## src/rtl/rb_param.sv

```systemverilog
// Parametrised register bank: one write port, two read ports, optional hard-zero r0,
// optional registered reads, write-to-read bypass and a sequenced bulk clear.
module rb_param #(
  parameter int unsigned DW      = 16,
  parameter int unsigned AW      = 4,
  parameter int unsigned ZERO_R0 = 0,
  parameter int unsigned REG_OUT = 0,
  parameter int unsigned BYPASS  = 1
) (
  input  logic            clk,
  input  logic            rst,
  input  logic [DW-1:0]   d_in,
  input  logic            rw_in,
  input  logic [3*AW-1:0] rs_in,
  input  logic            clr_in,
  output logic [DW-1:0]   a_out,
  output logic [DW-1:0]   b_out,
  output logic            busy_out
);

  localparam int unsigned Depth = 2 ** AW;

  typedef enum logic [0:0] {StIdle, StClear} state_e;

  state_e          state_q, state_d;
  logic [AW-1:0]   cnt_q, cnt_d;
  logic [DW-1:0]   mem_q [Depth];

  logic [AW-1:0]   wsel, asel, bsel;
  logic            wr_en, clr_en;
  logic            fwd_a, fwd_b;
  logic [DW-1:0]   rd_a, rd_b;
  logic [DW-1:0]   a_val, b_val;

  assign wsel = rs_in[3*AW-1:2*AW];
  assign asel = rs_in[2*AW-1:AW];
  assign bsel = rs_in[AW-1:0];

  // A write to hard-zero r0 is dropped entirely, so it must not be forwarded either.
  assign wr_en = rw_in && (state_q == StIdle) && !((ZERO_R0 != 0) && (wsel == '0));

  always_comb begin
    state_d = state_q;
    cnt_d   = cnt_q;
    clr_en  = 1'b0;
    unique case (state_q)
      StIdle: begin
        if (clr_in) begin
          state_d = StClear;
          cnt_d   = '0;
        end
      end
      StClear: begin
        clr_en = 1'b1;
        cnt_d  = cnt_q + 1'b1;
        if (&cnt_q) begin
          state_d = StIdle;
        end
      end
      default: begin
        state_d = StIdle;
        cnt_d   = '0;
      end
    endcase
  end

  always_ff @(posedge clk) begin
    if (rst) begin
      state_q <= StIdle;
      cnt_q   <= '0;
    end else begin
      state_q <= state_d;
      cnt_q   <= cnt_d;
    end
  end

  // Write and sweep never coincide: writes are only accepted in StIdle.
  always_ff @(posedge clk) begin
    if (rst) begin
      for (int i = 0; i < int'(Depth); i++) begin
        mem_q[i] <= '0;
      end
    end else begin
      if (wr_en) begin
        mem_q[wsel] <= d_in;
      end
      if (clr_en) begin
        mem_q[cnt_q] <= '0;
      end
    end
  end

  always_comb begin
    rd_a  = ((ZERO_R0 != 0) && (asel == '0)) ? '0 : mem_q[asel];
    rd_b  = ((ZERO_R0 != 0) && (bsel == '0)) ? '0 : mem_q[bsel];
    fwd_a = (BYPASS != 0) && wr_en && (asel == wsel);
    fwd_b = (BYPASS != 0) && wr_en && (bsel == wsel);
    a_val = fwd_a ? d_in : rd_a;
    b_val = fwd_b ? d_in : rd_b;
  end

  // With BYPASS=0 a_val equals the pre-edge contents, giving read-first capture.
  if (REG_OUT != 0) begin : g_reg_out
    logic [DW-1:0] a_q, b_q;

    always_ff @(posedge clk) begin
      if (rst) begin
        a_q <= '0;
        b_q <= '0;
      end else begin
        a_q <= a_val;
        b_q <= b_val;
      end
    end

    assign a_out = a_q;
    assign b_out = b_q;
  end else begin : g_comb_out
    assign a_out = a_val;
    assign b_out = b_val;
  end

  assign busy_out = (state_q == StClear);

endmodule

```

## config.mk

```make
export PLATFORM = ihp-sg13g2
export DESIGN_NAME = rb_param
export DESIGN_NICKNAME = d
export VERILOG_FILES = /design/src/rtl/rb_param.sv
export SDC_FILE = /design/constraint.sdc
export NUM_CORES = 1
export LEC_CHECK = 0
export BUFFER_PORTS_ARGS = -buffer_cell sg13g2_buf_2
export CAP_MARGIN = 30
export CORE_ASPECT_RATIO = 0.5
export CORE_MARGIN = 20
export CORE_UTILIZATION = 65
export CTS_CLUSTER_DIAMETER = 80
export DETAILED_ROUTE_END_ITERATION = 10
export PLACE_DENSITY = 0.91
export SKIP_CTS_REPAIR_TIMING = 1
export SYNTH_ARGS = -nofsm -noshare
export SYNTH_HDL_FRONTEND = slang
export SYNTH_SLANG_ARGS = --single-unit
```

## constraint.sdc

```tcl
create_clock -name clk -period 3.6 [get_ports clk]
set_input_delay 0 -clock clk [delete_from_list [all_inputs] [get_ports clk]]
set_output_delay 0 -clock clk [all_outputs]
set_load 0.1 [all_outputs]
```

; Yosys cells after proc, flatten, opt, wreduce, memory -nomap -nowiden
; Memories as Yosys holds them, arrays and structs flattened.
; Cells that the tools add are included.
[totals]
latchBits = 0
rom_bits = 0
wordCells = 36
mem_bits_rw = 256
register_bits = 5
n_memories = 1
output_inout_bits = 33
[mem_list]
columns = name, depth, width, rd, rd_clocked_by_memory_dff, wr, line
row1 = mem_q, 16, 16, 2, 0, 16, 27  ; logic [DW-1:0] mem_q [Depth];
[op_classes]
reduce_logical = 6
mul = 0
n_eq_ne = 3
mux = 22
bitwise = 1
n_div = 0
shifts = 0
add_sub_neg = 1
order_cmp = 0
[ops]
columns = op, count
row1 = two-way mux 16 bit, 4
row2 = OR reduction 16 bit, 2
row3 = two-way mux 1 bit, 13
row4 = two-way mux 4 bit, 3
row5 = equality test 4 bit, 2
row6 = case mux 4 bit (2 select lines), 1
row7 = adder 4 x 1 -> 4 bit (second input constant), 1
row8 = AND reduction 4 bit, 1
row9 = logical AND 1 bit, 3
row10 = inequality test 2 bit (second input constant), 1
row11 = case mux 1 bit (2 select lines), 1
row12 = inverter 1 bit, 1

; Logic depth before layout (Yosys ltp)
; Gate-level depths: netlist of run 1.
[depth]
word_depth = 8
mapped_depth = 10

; Least setup slack after synthesis of run 1
; OpenSTA, ideal clock, no wires.
[synth_timing]
kind = reg-to-reg
from = register state_q (netlist: busy_out)
to = memory mem_q[2][10]
setup_time_ps = 118
period_less_slack_ps = 1646
arrival_ps = 1528
path_stages_with_launch = 11
path_slack_ps = 1954
cell_sequence = dfrbpq_1 -> buf_8 -> nand2b_2 -> buf_8 -> mux2_2 -> buf_8 -> buf_16 -> nand4_1 -> buf_8 -> buf_16 -> mux2_1
[synth_lines]
columns = item, line
row1 = from (decl), 25  ; state_e state_q, state_d;
row2 = from (signal assigned), 69  ; state_q <= StIdle;
row3 = from (signal assigned), 72  ; state_q <= state_d;
row4 = to (decl), 27

==> qor.yml, run 1 <==
synthesis:
  ys_ff_latch: 261
  syn_area_sq_mm: 0.0297
  yosysUniqueCellTypes: 32
  synthCells: 1221
  yosysSeqAreaShare_pct: 43.1
  synth_area_per_cell_sq_um: 24.3
  yosysWarnings: 1
drt:
  drt-initial-drc-count: 910
  wire_per_inst_microns: 40.8
  drc: 0
  drt_pre_antenna_iters: 4
  vias: 11500
  ant_nets: 0
  drt_wl_total_microns: 65600
  viasPerCell: 7.16
global_route:
  antenna_found_initial: 0
  overflow: 0
  grt_pass1_wl_microns: 97000
  grt_pass1_vias: 11700
  grtUsageTotal_pct: 12.9
  grt_max_degree: 9
floorplanning:
  io_pins: 65
  start_util_pct: 66.7
  tapCellCount: 0
  placement_rows: 39
  core_sq_mm: 0.0444
  die_y_microns: 191
  fp.dieW_microns: 342
  dieArea_sq_mm: 0.0653
pwr:
  pwr-share-comb_pct: 8.4
  p_sw_share_pct: 17.1
  leakagePower_nw: 955
  power_density_mw_per_mm2: 227
  vdd.ir_drop.worst_mv: 3.05
  p_int_mw: 6.31
  clock_power_share_pct: 38.8
  power_mw: 7.61
  p_seq_share_pct: 52.9
  p_switching_mw: 1.30
place:
  dpl_cell_area_sq_mm: 0.0312
  place.gp.congestion: 0.534
  place_inst: 1557
  io_buffers: 64
  pre_cts_ws_ns: 1.39
  dp_hpwl_microns: 45000
run_status:
  outcome: "completed"
final_layout:
  fin_util_pct: 75.4
  syn_to_final_growth_pct: 13.0
  final_area_sq_mm: 0.0335
  final_nets: 1635
  drive_above_1_share_pct: 7.96
  instances_no_fill: 1609
  fillers: 1535
  diodes: 0
worst_setup_path:
  reg2reg_depth: 7
  crit_path_cell_trace: "nand2b_2 -> buf_1 -> buf_1 -> mux2_1 -> nand4_1 -> buf_2 -> mux2_1"
  cp.depth: 7
  cp.buffers_inverters: 3
  path_class: "register to register"
  arrival_ns: 2.48
  critPathTopFamily: "simple AND/OR/NAND/NOR gates"
  start_kind: "register"
  worst-path-max-fanout: 8
  crit_slowest_cell: "nand4_1"
  slowest_delay_ns: 0.74
  worstSetupEndpointType: "register"
  worstPathRequired_ns: 3.74
clocking:
  insertion_delay_ns: 0.26
  htreeDepth: 3
  cts_tree: "built"
  numCtsBuffers: 42
  clockRootBuffer: "buf_16"
  cts_sinks: 261
  ctsLongestPathBuffers: 3
  path_clk_slew_ns: 0.03
worst_hold_path:
  holdPathStages: 3
  hp-class: "input pin to register"
flow_run:
  cap_violations: 0
sta:
  setup_slack_ns: 1.26
  max_freq_ghz: 0.426
  period_minus_slack_ns: 2.34
  fin_skew_ns: 0.00721
  tightest_slew_ns: 0.916
  setup_viol: 0
  finalSetupTns_ns: 0
  relSlewSlack_pct: 63.5
  slew_viol_final: 0
  min_period_over_period_pct: 65.1
  rsz0062_at_grt: "no"
  whs_ns: 0.0466
  hold_viol: 0
  drv_fanout: 0
==> area by class of cell <==
cell class	count	area, sq um	area share (%)
clock buffers	50	2250	6.70
repair buffers	231	1830	5.45
multi-input cells	799	14700	43.9
inverters	7	38.1	0.114
tie cells	261	1890	5.65
flip-flops and latches	261	12800	38.2
==> state kept, by name, summed over array words and instances, names as in the netlist <==
name      flops
mem_q       256
cnt_q         4
busy_out      1
==> power groups by stage <==
stage | clock (mW) | sequential, mW | combinational [mW]
6_report | 2.95 | 4.02 | 0.635
5_1_grt | 3.04 | 4.02 | 0.660
4_1_cts | 2.93 | 4.02 | 0.614
3_5_place_dp | 0 | 4.05 | 0.604
3_3_place_gp | 0 | 4.05 | 0.591
2_1_floorplan | 0 | 4.04 | 0.517
==> Yosys cell counts <==
library cell / n / share of area [%]
xor2_1: 6 / 0.29
nand2_1: 4 / 0.098
mux4_1: 160 / 21
a21oi_2: 1 / 0.049
o21ai_1: 4 / 0.12
buf_4: 19 / 0.93
nor2b_1: 261 / 8.0
buf_8: 24 / 1.9
and2_1: 18 / 0.55
buf_16: 10 / 1.5
mux2_2: 1 / 0.067
a221oi_1: 1 / 0.049
nor4_2: 3 / 0.22
mux2_1: 296 / 18
inv_1: 7 / 0.13
a22oi_1: 1 / 0.037
buf_1: 50 / 1.2
nor3_2: 3 / 0.17
dfrbpq_1: 261 / 43
and4_1: 1 / 0.049
nand4_1: 4 / 0.15
nand3_1: 9 / 0.28
tiehi: 1 / 0.024
buf_2: 50 / 1.5
nor2_1: 7 / 0.17
nor3_1: 4 / 0.12
a21o_1: 1 / 0.043
nand2b_1: 6 / 0.18
a21oi_1: 4 / 0.12
nand3b_1: 1 / 0.043
nand2b_2: 1 / 0.049
xnor2_1: 2 / 0.098
==> final timing paths <==
| path | start | end | slack, ns |
|---|---|---|---|
| max | busy_out$_SDFF_PP0_ | mem_q[10][10]$_SDFFCE_PN0P_ | 1.26 |
| min | d_in[8] | mem_q[7][8]$_SDFFCE_PN0P_ | 0.05 |
| max reg2reg | busy_out$_SDFF_PP0_ | mem_q[10][10]$_SDFFCE_PN0P_ | 1.26 |
| min reg2reg | cnt_q[3]$_SDFFE_PP0P_ | cnt_q[3]$_SDFFE_PP0P_ | 0.33 |
==> cells by family (layout without fill, tap and decap cells) <==
family                    Yosys count  after routing  share of synthesized area [%]
and+or+nand+nor                   322            322                           10.1
AOI/OAI and AO/OA                  12             12                          0.422
muxes                             457            457                           38.7
other                               1            261                         0.0245
DFF                               261            261                           43.1
xor gates and xnor gates            8              8                          0.392
buffers and inverters             160            288                           7.25
==> worst register-to-register path: cells and delay by family (launching register included) <==
kind / cells / stage delay, ns
multiplexers: 2 / 0.36
flip-flops: 1 / 0.25
AND/OR/NAND/NOR: 2 / 0.87
buffers and inverters: 3 / 0.73
==> cell usage in the layout (no fill, tap or decap), types with 2 or more instances in the layout <==
| master | netlist | routed |
|---|---|---|
| nor3_2 | 3 | 3 |
| and2_1 | 18 | 18 |
| buf_16 | 10 | 49 |
| nand4_1 | 4 | 4 |
| nor4_2 | 3 | 3 |
| nand2_1 | 4 | 4 |
| mux2_1 | 296 | 296 |
| xnor2_1 | 2 | 2 |
| inv_1 | 7 | 7 |
| nor2b_1 | 261 | 261 |
| mux4_1 | 160 | 160 |
| nand3_1 | 9 | 9 |
| a21oi_1 | 4 | 4 |
| nor2_1 | 7 | 7 |
| xor2_1 | 6 | 6 |
| nand2b_1 | 6 | 6 |
| buf_2 | 50 | 68 |
| dlygate4sd3_1 | 0 | 2 |
| o21ai_1 | 4 | 4 |
| nor3_1 | 4 | 4 |
| tiehi | 1 | 261 |
| dfrbpq_1 | 261 | 261 |
| buf_1 | 50 | 160 |
==> layer usage <==
metal	track usage, %	up-vias	wire length [microns]
Metal2	31.6	5618	32300
Metal3	20.7	570	29300
Metal4	0.694	17	3900
Metal1	-	5319	-
Metal5	0	-	84
No activity file was read; power rests on OpenSTA's default activity.
==> inputs of run 2 (changes only) <==
--- a/config.mk
+++ b/config.mk
@@ -9,10 +9,10 @@
 export CAP_MARGIN = 30
 export CORE_ASPECT_RATIO = 0.5
 export CORE_MARGIN = 20
-export CORE_UTILIZATION = 65
+export CORE_UTILIZATION = 62
 export CTS_CLUSTER_DIAMETER = 80
 export DETAILED_ROUTE_END_ITERATION = 10
-export PLACE_DENSITY = 0.91
+export PLACE_DENSITY = 0.87
 export SKIP_CTS_REPAIR_TIMING = 1
 export SYNTH_ARGS = -nofsm -noshare
 export SYNTH_HDL_FRONTEND = slang
==> constraint.sdc (replaced) <==
create_clock -name clk -period 2.2 [get_ports clk]
set_input_delay 0 -clock clk [delete_from_list [all_inputs] [get_ports clk]]
set_output_delay 0 -clock clk [all_outputs]
set_load 0.1 [all_outputs]
==> run 2 against run 1 <==
Net effect: cell count up 1.4%; sequential share of layout area shrank 0.86 points; critical path depth down 2; final area is 2.3% higher; via count is 2.2% lower; worst setup slack got worse by 1.1 ns; total power increased by 64%; register-to-register slack lost 0.90 ns; clock-buffer cell count is the same; critical path type is now register to output port; largest power group unchanged.
==> qor.yml, run 2 (same netlist as run 1, synthesis figures left out) <==
flow_run:
  cap_violations: 0
clocking:
  htreeDepth: 3
  clockRootBuffer: "buf_16"
  cts_sinks: 261
  cts_tree: "built"
  insertion_delay_ns: 0.26
  numCtsBuffers: 42
  ctsLongestPathBuffers: 3
  path_clk_slew_ns: 0.03
pwr:
  clock_power_share_pct: 38.6
  vdd.ir_drop.worst_mv: 7.23
  p_seq_share_pct: 52.8
  power_mw: 12.5
  pwr-share-comb_pct: 8.6
  power_density_mw_per_mm2: 364
  leakagePower_nw: 1070
  p_int_mw: 10.4
  p_switching_mw: 2.12
  p_sw_share_pct: 17.0
final_layout:
  regArea_sq_mm: 0.0128
  multiInputGateArea_sq_mm: 0.0147
  regMostFlops: "mem_q"
  largest_reg_flops: 256
  fin_util_pct: 73.3
  mostFrequentLayoutCells: "296 x mux2_1, 261 x nor2b_1, 261 x dfrbpq_1, 261 x tiehi, 167 x buf_1"
  instances_no_fill: 1631
  syn_to_final_growth_pct: 15.6
  fillers: 1696
  drive_above_1_share_pct: 8.83
  mostFrequentLayoutCell: "mux2_1"
  diodes: 0
  final_nets: 1657
floorplanning:
  dieArea_sq_mm: 0.0680
  placement_rows: 40
  io_pins: 65
  die_y_microns: 195
  fp.dieW_microns: 349
  tapCellCount: 0
  start_util_pct: 63.4
  core_sq_mm: 0.0467
global_route:
  grt_max_degree: 9
  overflow: 0
  grt_pass1_wl_microns: 95000
  antenna_found_initial: 0
  grtUsageTotal_pct: 12.0
  grt_pass1_vias: 11600
sta:
  rsz0062_at_grt: "no"
  tightest_slew_ns: 0.739
  period_minus_slack_ns: 2.00
  max_freq_ghz: 0.501
  drv_fanout: 0
  fin_skew_ns: 0.00446
  hold_viol: 0
  slew_viol_final: 0
  min_period_over_period_pct: 90.8
  relSlewSlack_pct: 70.5
  finalSetupTns_ns: 0
  setup_viol: 0
worst_setup_path:
  worstPathRequired_ns: 2.20
  worstSetupEndpointType: "output port"
  path_class: "register to output port"
  reg2reg_depth: 6
  start_kind: "register"
  arrival_ns: 2.00
  worst-path-max-fanout: 8
place:
  dp_hpwl_microns: 46200
  place_inst: 1580
  io_buffers: 64
  place.gp.congestion: 0.535
drt:
  drt_pre_antenna_iters: 5
  viasPerCell: 6.91
  drt_wl_total_microns: 63800
  wire_per_inst_microns: 39.1
  vias: 11300
  drt-initial-drc-count: 838
  drc: 0
  ant_nets: 0
worst_hold_path:
  holdPathStages: 3
  hp-class: "input pin to register"
run_status:
  outcome: "completed"
==> run 2: layout make-up <==
cell class              instances  share of cell area, %
clock buffers                  50                   6.55
inverters                       7                  0.111
multi-input cells             799                   42.9
flip-flops and latches        261                   37.3
tie cells                     261                   5.53
repair buffers                253                   7.59
==> run 2: final timing paths <==
path / start / endpoint / slack, ns
setup reg to reg: busy_out$_SDFF_PP0_ / mem_q[14][12]$_SDFFCE_PN0P_ / 0.36
hold reg to reg: cnt_q[3]$_SDFFE_PP0P_ / cnt_q[3]$_SDFFE_PP0P_ / 0.35
hold / removal: d_in[8] / mem_q[10][8]$_SDFFCE_PN0P_ / 0.04
setup / recovery: busy_out$_SDFF_PP0_ / b_out[13] / 0.20
==> run 2: per-layer routing <==
layer	GRT usage, %	wire length [microns]	share of wire [%]	vias up
Metal5	0.00499	82	0.13	-
Metal4	0.323	2840	4.4	12
Metal3	19.4	28500	45	421
Metal2	29.2	32400	51	5473
Metal1	-	-	-	5360
==> run 2: per-stage QoR <==
stage	instance area (sq um)	hold WS, ns	worst slack (ns)
4_1_cts	34300	-0.0529	0.169
5_1_grt	34300	0.0114	0.0524
3_5_place_dp	32000	0.250	0.430
3_3_place_gp	32000	0.237	0.520
2_1_floorplan	31500	0.149	0.554
6_report	34300	0.0407	0.203
==> run 2: worst max-delay path: stages, from the launching register on <==
cell      delay [ns]
dfrbpq_1        0.22
nor2b_1         0.17
nand3_1         0.64
buf_2           0.32
mux2_1          0.17
buf_2           0.21
==> run 2: power by group through the flow <==
stage	Clock [mW]	Combinational (mW)	Sequential, mW
global placement	0	1.01	6.62
detailed placement	0	1.03	6.63
floorplan	0	0.845	6.61
global route	4.98	1.12	6.58
CTS	4.80	1.04	6.58
finish	4.82	1.07	6.58
==> inputs of run 3 (changes only) <==
--- a/config.mk
+++ b/config.mk
@@ -9,10 +9,13 @@
 export CAP_MARGIN = 30
 export CORE_ASPECT_RATIO = 0.5
 export CORE_MARGIN = 20
-export CORE_UTILIZATION = 62
+export CORE_UTILIZATION = 63
+export CTS_BUF_LIST = sg13g2_buf_2
 export CTS_CLUSTER_DIAMETER = 80
 export DETAILED_ROUTE_END_ITERATION = 10
-export PLACE_DENSITY = 0.87
+export GPL_TIMING_DRIVEN = 0
+export PLACE_DENSITY = 0.88
+export RECOVER_POWER = 50
 export SKIP_CTS_REPAIR_TIMING = 1
 export SYNTH_ARGS = -nofsm -noshare
 export SYNTH_HDL_FRONTEND = slang
==> run 3 against run 2 <==
Net effect: total power is 26% lower; fmax is 7.2% lower; cell count is 4.5% higher; first-iteration DRC count is 7.8% higher; sequential share of layout area is 1.3 points higher; wire length is 13% higher; clock skew is 0.026 ns higher; flip-flop and latch count stayed put; via count is 4.1% higher.
==> qor.yml, run 3 (same netlist as run 1, synthesis figures left out) <==
place:
  place_inst: 1636
  io_buffers: 52
  pre_cts_ws_ns: 0.00878
  dp_hpwl_microns: 56000
  dpl_cell_area_sq_mm: 0.0328
  place.gp.congestion: 0.541
worst_setup_path:
  rr_endpoint: "mem_q[5][13]$_SDFFCE_PN0P_"
  start_kind: "input pin"
  cp.buffers_inverters: 6
  critPathTopFamily: "buffers and inverters"
  r2r_slack_ns: 0.06
  rr_startpoint: "busy_out$_SDFF_PP0_"
  slowest_delay_ns: 0.48
  path_class: "input pin to output port"
  crit_path_cell_trace: "buf_2 -> buf_2 -> buf_1 -> buf_4 -> buf_1 -> mux4_1 -> mux4_1 -> mux2_1 -> buf_2"
  arrival_ns: 2.15
  reg2reg_depth: 12
  crit_slowest_cell: "buf_1"
  worstPathRequired_ns: 2.20
  worstSetupEndpointType: "output port"
  worst-path-max-fanout: 8
  cp_common_cell: "buf_2"
final_layout:
  final_area_sq_mm: 0.0332
  instances_no_fill: 1704
  mostFrequentLayoutCells: "296 x mux2_1, 261 x nor2b_1, 261 x dfrbpq_1, 261 x tiehi, 178 x buf_1"
  final_nets: 1730
  largest_reg_flops: 256
  syn_to_final_growth_pct: 11.8
  diodes: 0
  drive_above_1_share_pct: 10.7
  regMostFlops: "mem_q"
  mostFrequentLayoutCell: "mux2_1"
sta:
  setup_slack_ns: 0.0477
  slew_viol_final: 0
  relSlewSlack_pct: 76.1
  finalSetupTns_ns: 0
  rsz0062_at_grt: "no"
  tightest_slew_ns: 0.599
  min_period_over_period_pct: 97.8
  fin_skew_ns: 0.0307
  max_freq_ghz: 0.465
  period_minus_slack_ns: 2.15
  hold_viol: 0
  whs_ns: 0.119
  drv_fanout: 0
  setup_viol: 0
worst_hold_path:
  holdPathStages: 6
  min_from: "rs_in[10]"
  hp-class: "input pin to register"
  hold_end: "mem_q[15][4]$_SDFFCE_PN0P_"
run_status:
  outcome: "completed"
clocking:
  numCtsBuffers: 42
  cts_tree: "built"
  htreeDepth: 3
  ctsLongestPathBuffers: 3
  path_clk_slew_ns: 0.09
  insertion_delay_ns: 0.48
  clockRootBuffer: "buf_2"
  cts_sinks: 261
floorplanning:
  fp.dieW_microns: 347
  core_sq_mm: 0.0451
  dieArea_sq_mm: 0.0671
  die_y_microns: 193
  placement_rows: 39
  start_util_pct: 65.7
  tapCellCount: 0
  io_pins: 65
global_route:
  antenna_found_initial: 1
  grt_max_degree: 9
  overflow: 0
  grt_pass1_wl_microns: 103000
  grt_pass1_vias: 11800
  grtUsageTotal_pct: 13.8
pwr:
  leakagePower_nw: 965
  power_density_mw_per_mm2: 277
  vdd.ir_drop.worst_mv: 4.39
drt:
  vias: 11700
  wire_per_inst_microns: 42.3
  drt_wl_total_microns: 72000
  drc: 0
  ant_nets: 0
  drt-initial-drc-count: 903
  drt_pre_antenna_iters: 4
  viasPerCell: 6.88
flow_run:
  cap_violations: 0
[run 3: cell count changes in the layout (fill, tap and decap cells not counted), sizes merged]
cell / delta
buf: +55
dlygate4sd3: +17
inv: +1
[run 3: layout make-up]
class / instances / area, sq um
multi-input cells: 799 / 14700
flip-flops and latches: 261 / 12800
fillers: 1783 / 12000
tie cells: 261 / 1890
plain buffers: 153 / 1820
repair buffers: 173 / 1510
clock buffers: 49 / 445
inverters: 7 / 38.1
clock inverters: 1 / 10.9
[run 3: worst max path at each step]
stage	start	endpoint	slack (ns)	cells past startpoint
finish	rs_in[6]	a_out[14]	0.05	9
global route	busy_out$_SDFF_PP0_	b_out[12]	0.008	8
CTS	rs_in[2]	b_out[14]	0.007	9
detailed placement	rs_in[2]	b_out[14]	0.009	9
global placement	rs_in[5]	a_out[14]	0.69	5
floorplan	busy_out$_SDFF_PP0_	mem_q[2][10]$_SDFFCE_PN0P_	0.55	10
[run 3: worst register-to-register path, delay by kind of cell, from the launching register on]
family | cells | stage delay [ns]
flops | 1 | 0.22
mux | 2 | 0.43
buf+inv | 8 | 1.14
simple gates | 2 | 0.24
[run 3: metrics by stage]
stage / power (mW) / util, %
2_1_floorplan: 7.46 / -
4_1_cts: 9.12 / 73.6
3_3_place_gp: 7.69 / 70.9
6_report: 9.19 / 73.4
5_1_grt: 9.35 / 73.4
3_5_place_dp: 7.77 / 72.6
[run 3: per-layer routing]
metal / GRT usage (%) / share of wire, % / wire [microns] / vias to the layer above
Metal1: - / - / - / 5498
Metal2: 32.9 / 47 / 33900 / 5655
Metal3: 22.7 / 46 / 32900 / 552
Metal4: 0.881 / 6.8 / 4930 / 20
Metal5: 0.0756 / 0.41 / 298 / -
[run 3: power by group]
group | total [mW] | internal, mW | switching (mW)
logic | 1.18 | 0.581 | 0.594
clock network | 1.56 | 0.449 | 1.11
registers | 6.45 | 6.41 | 0.0398
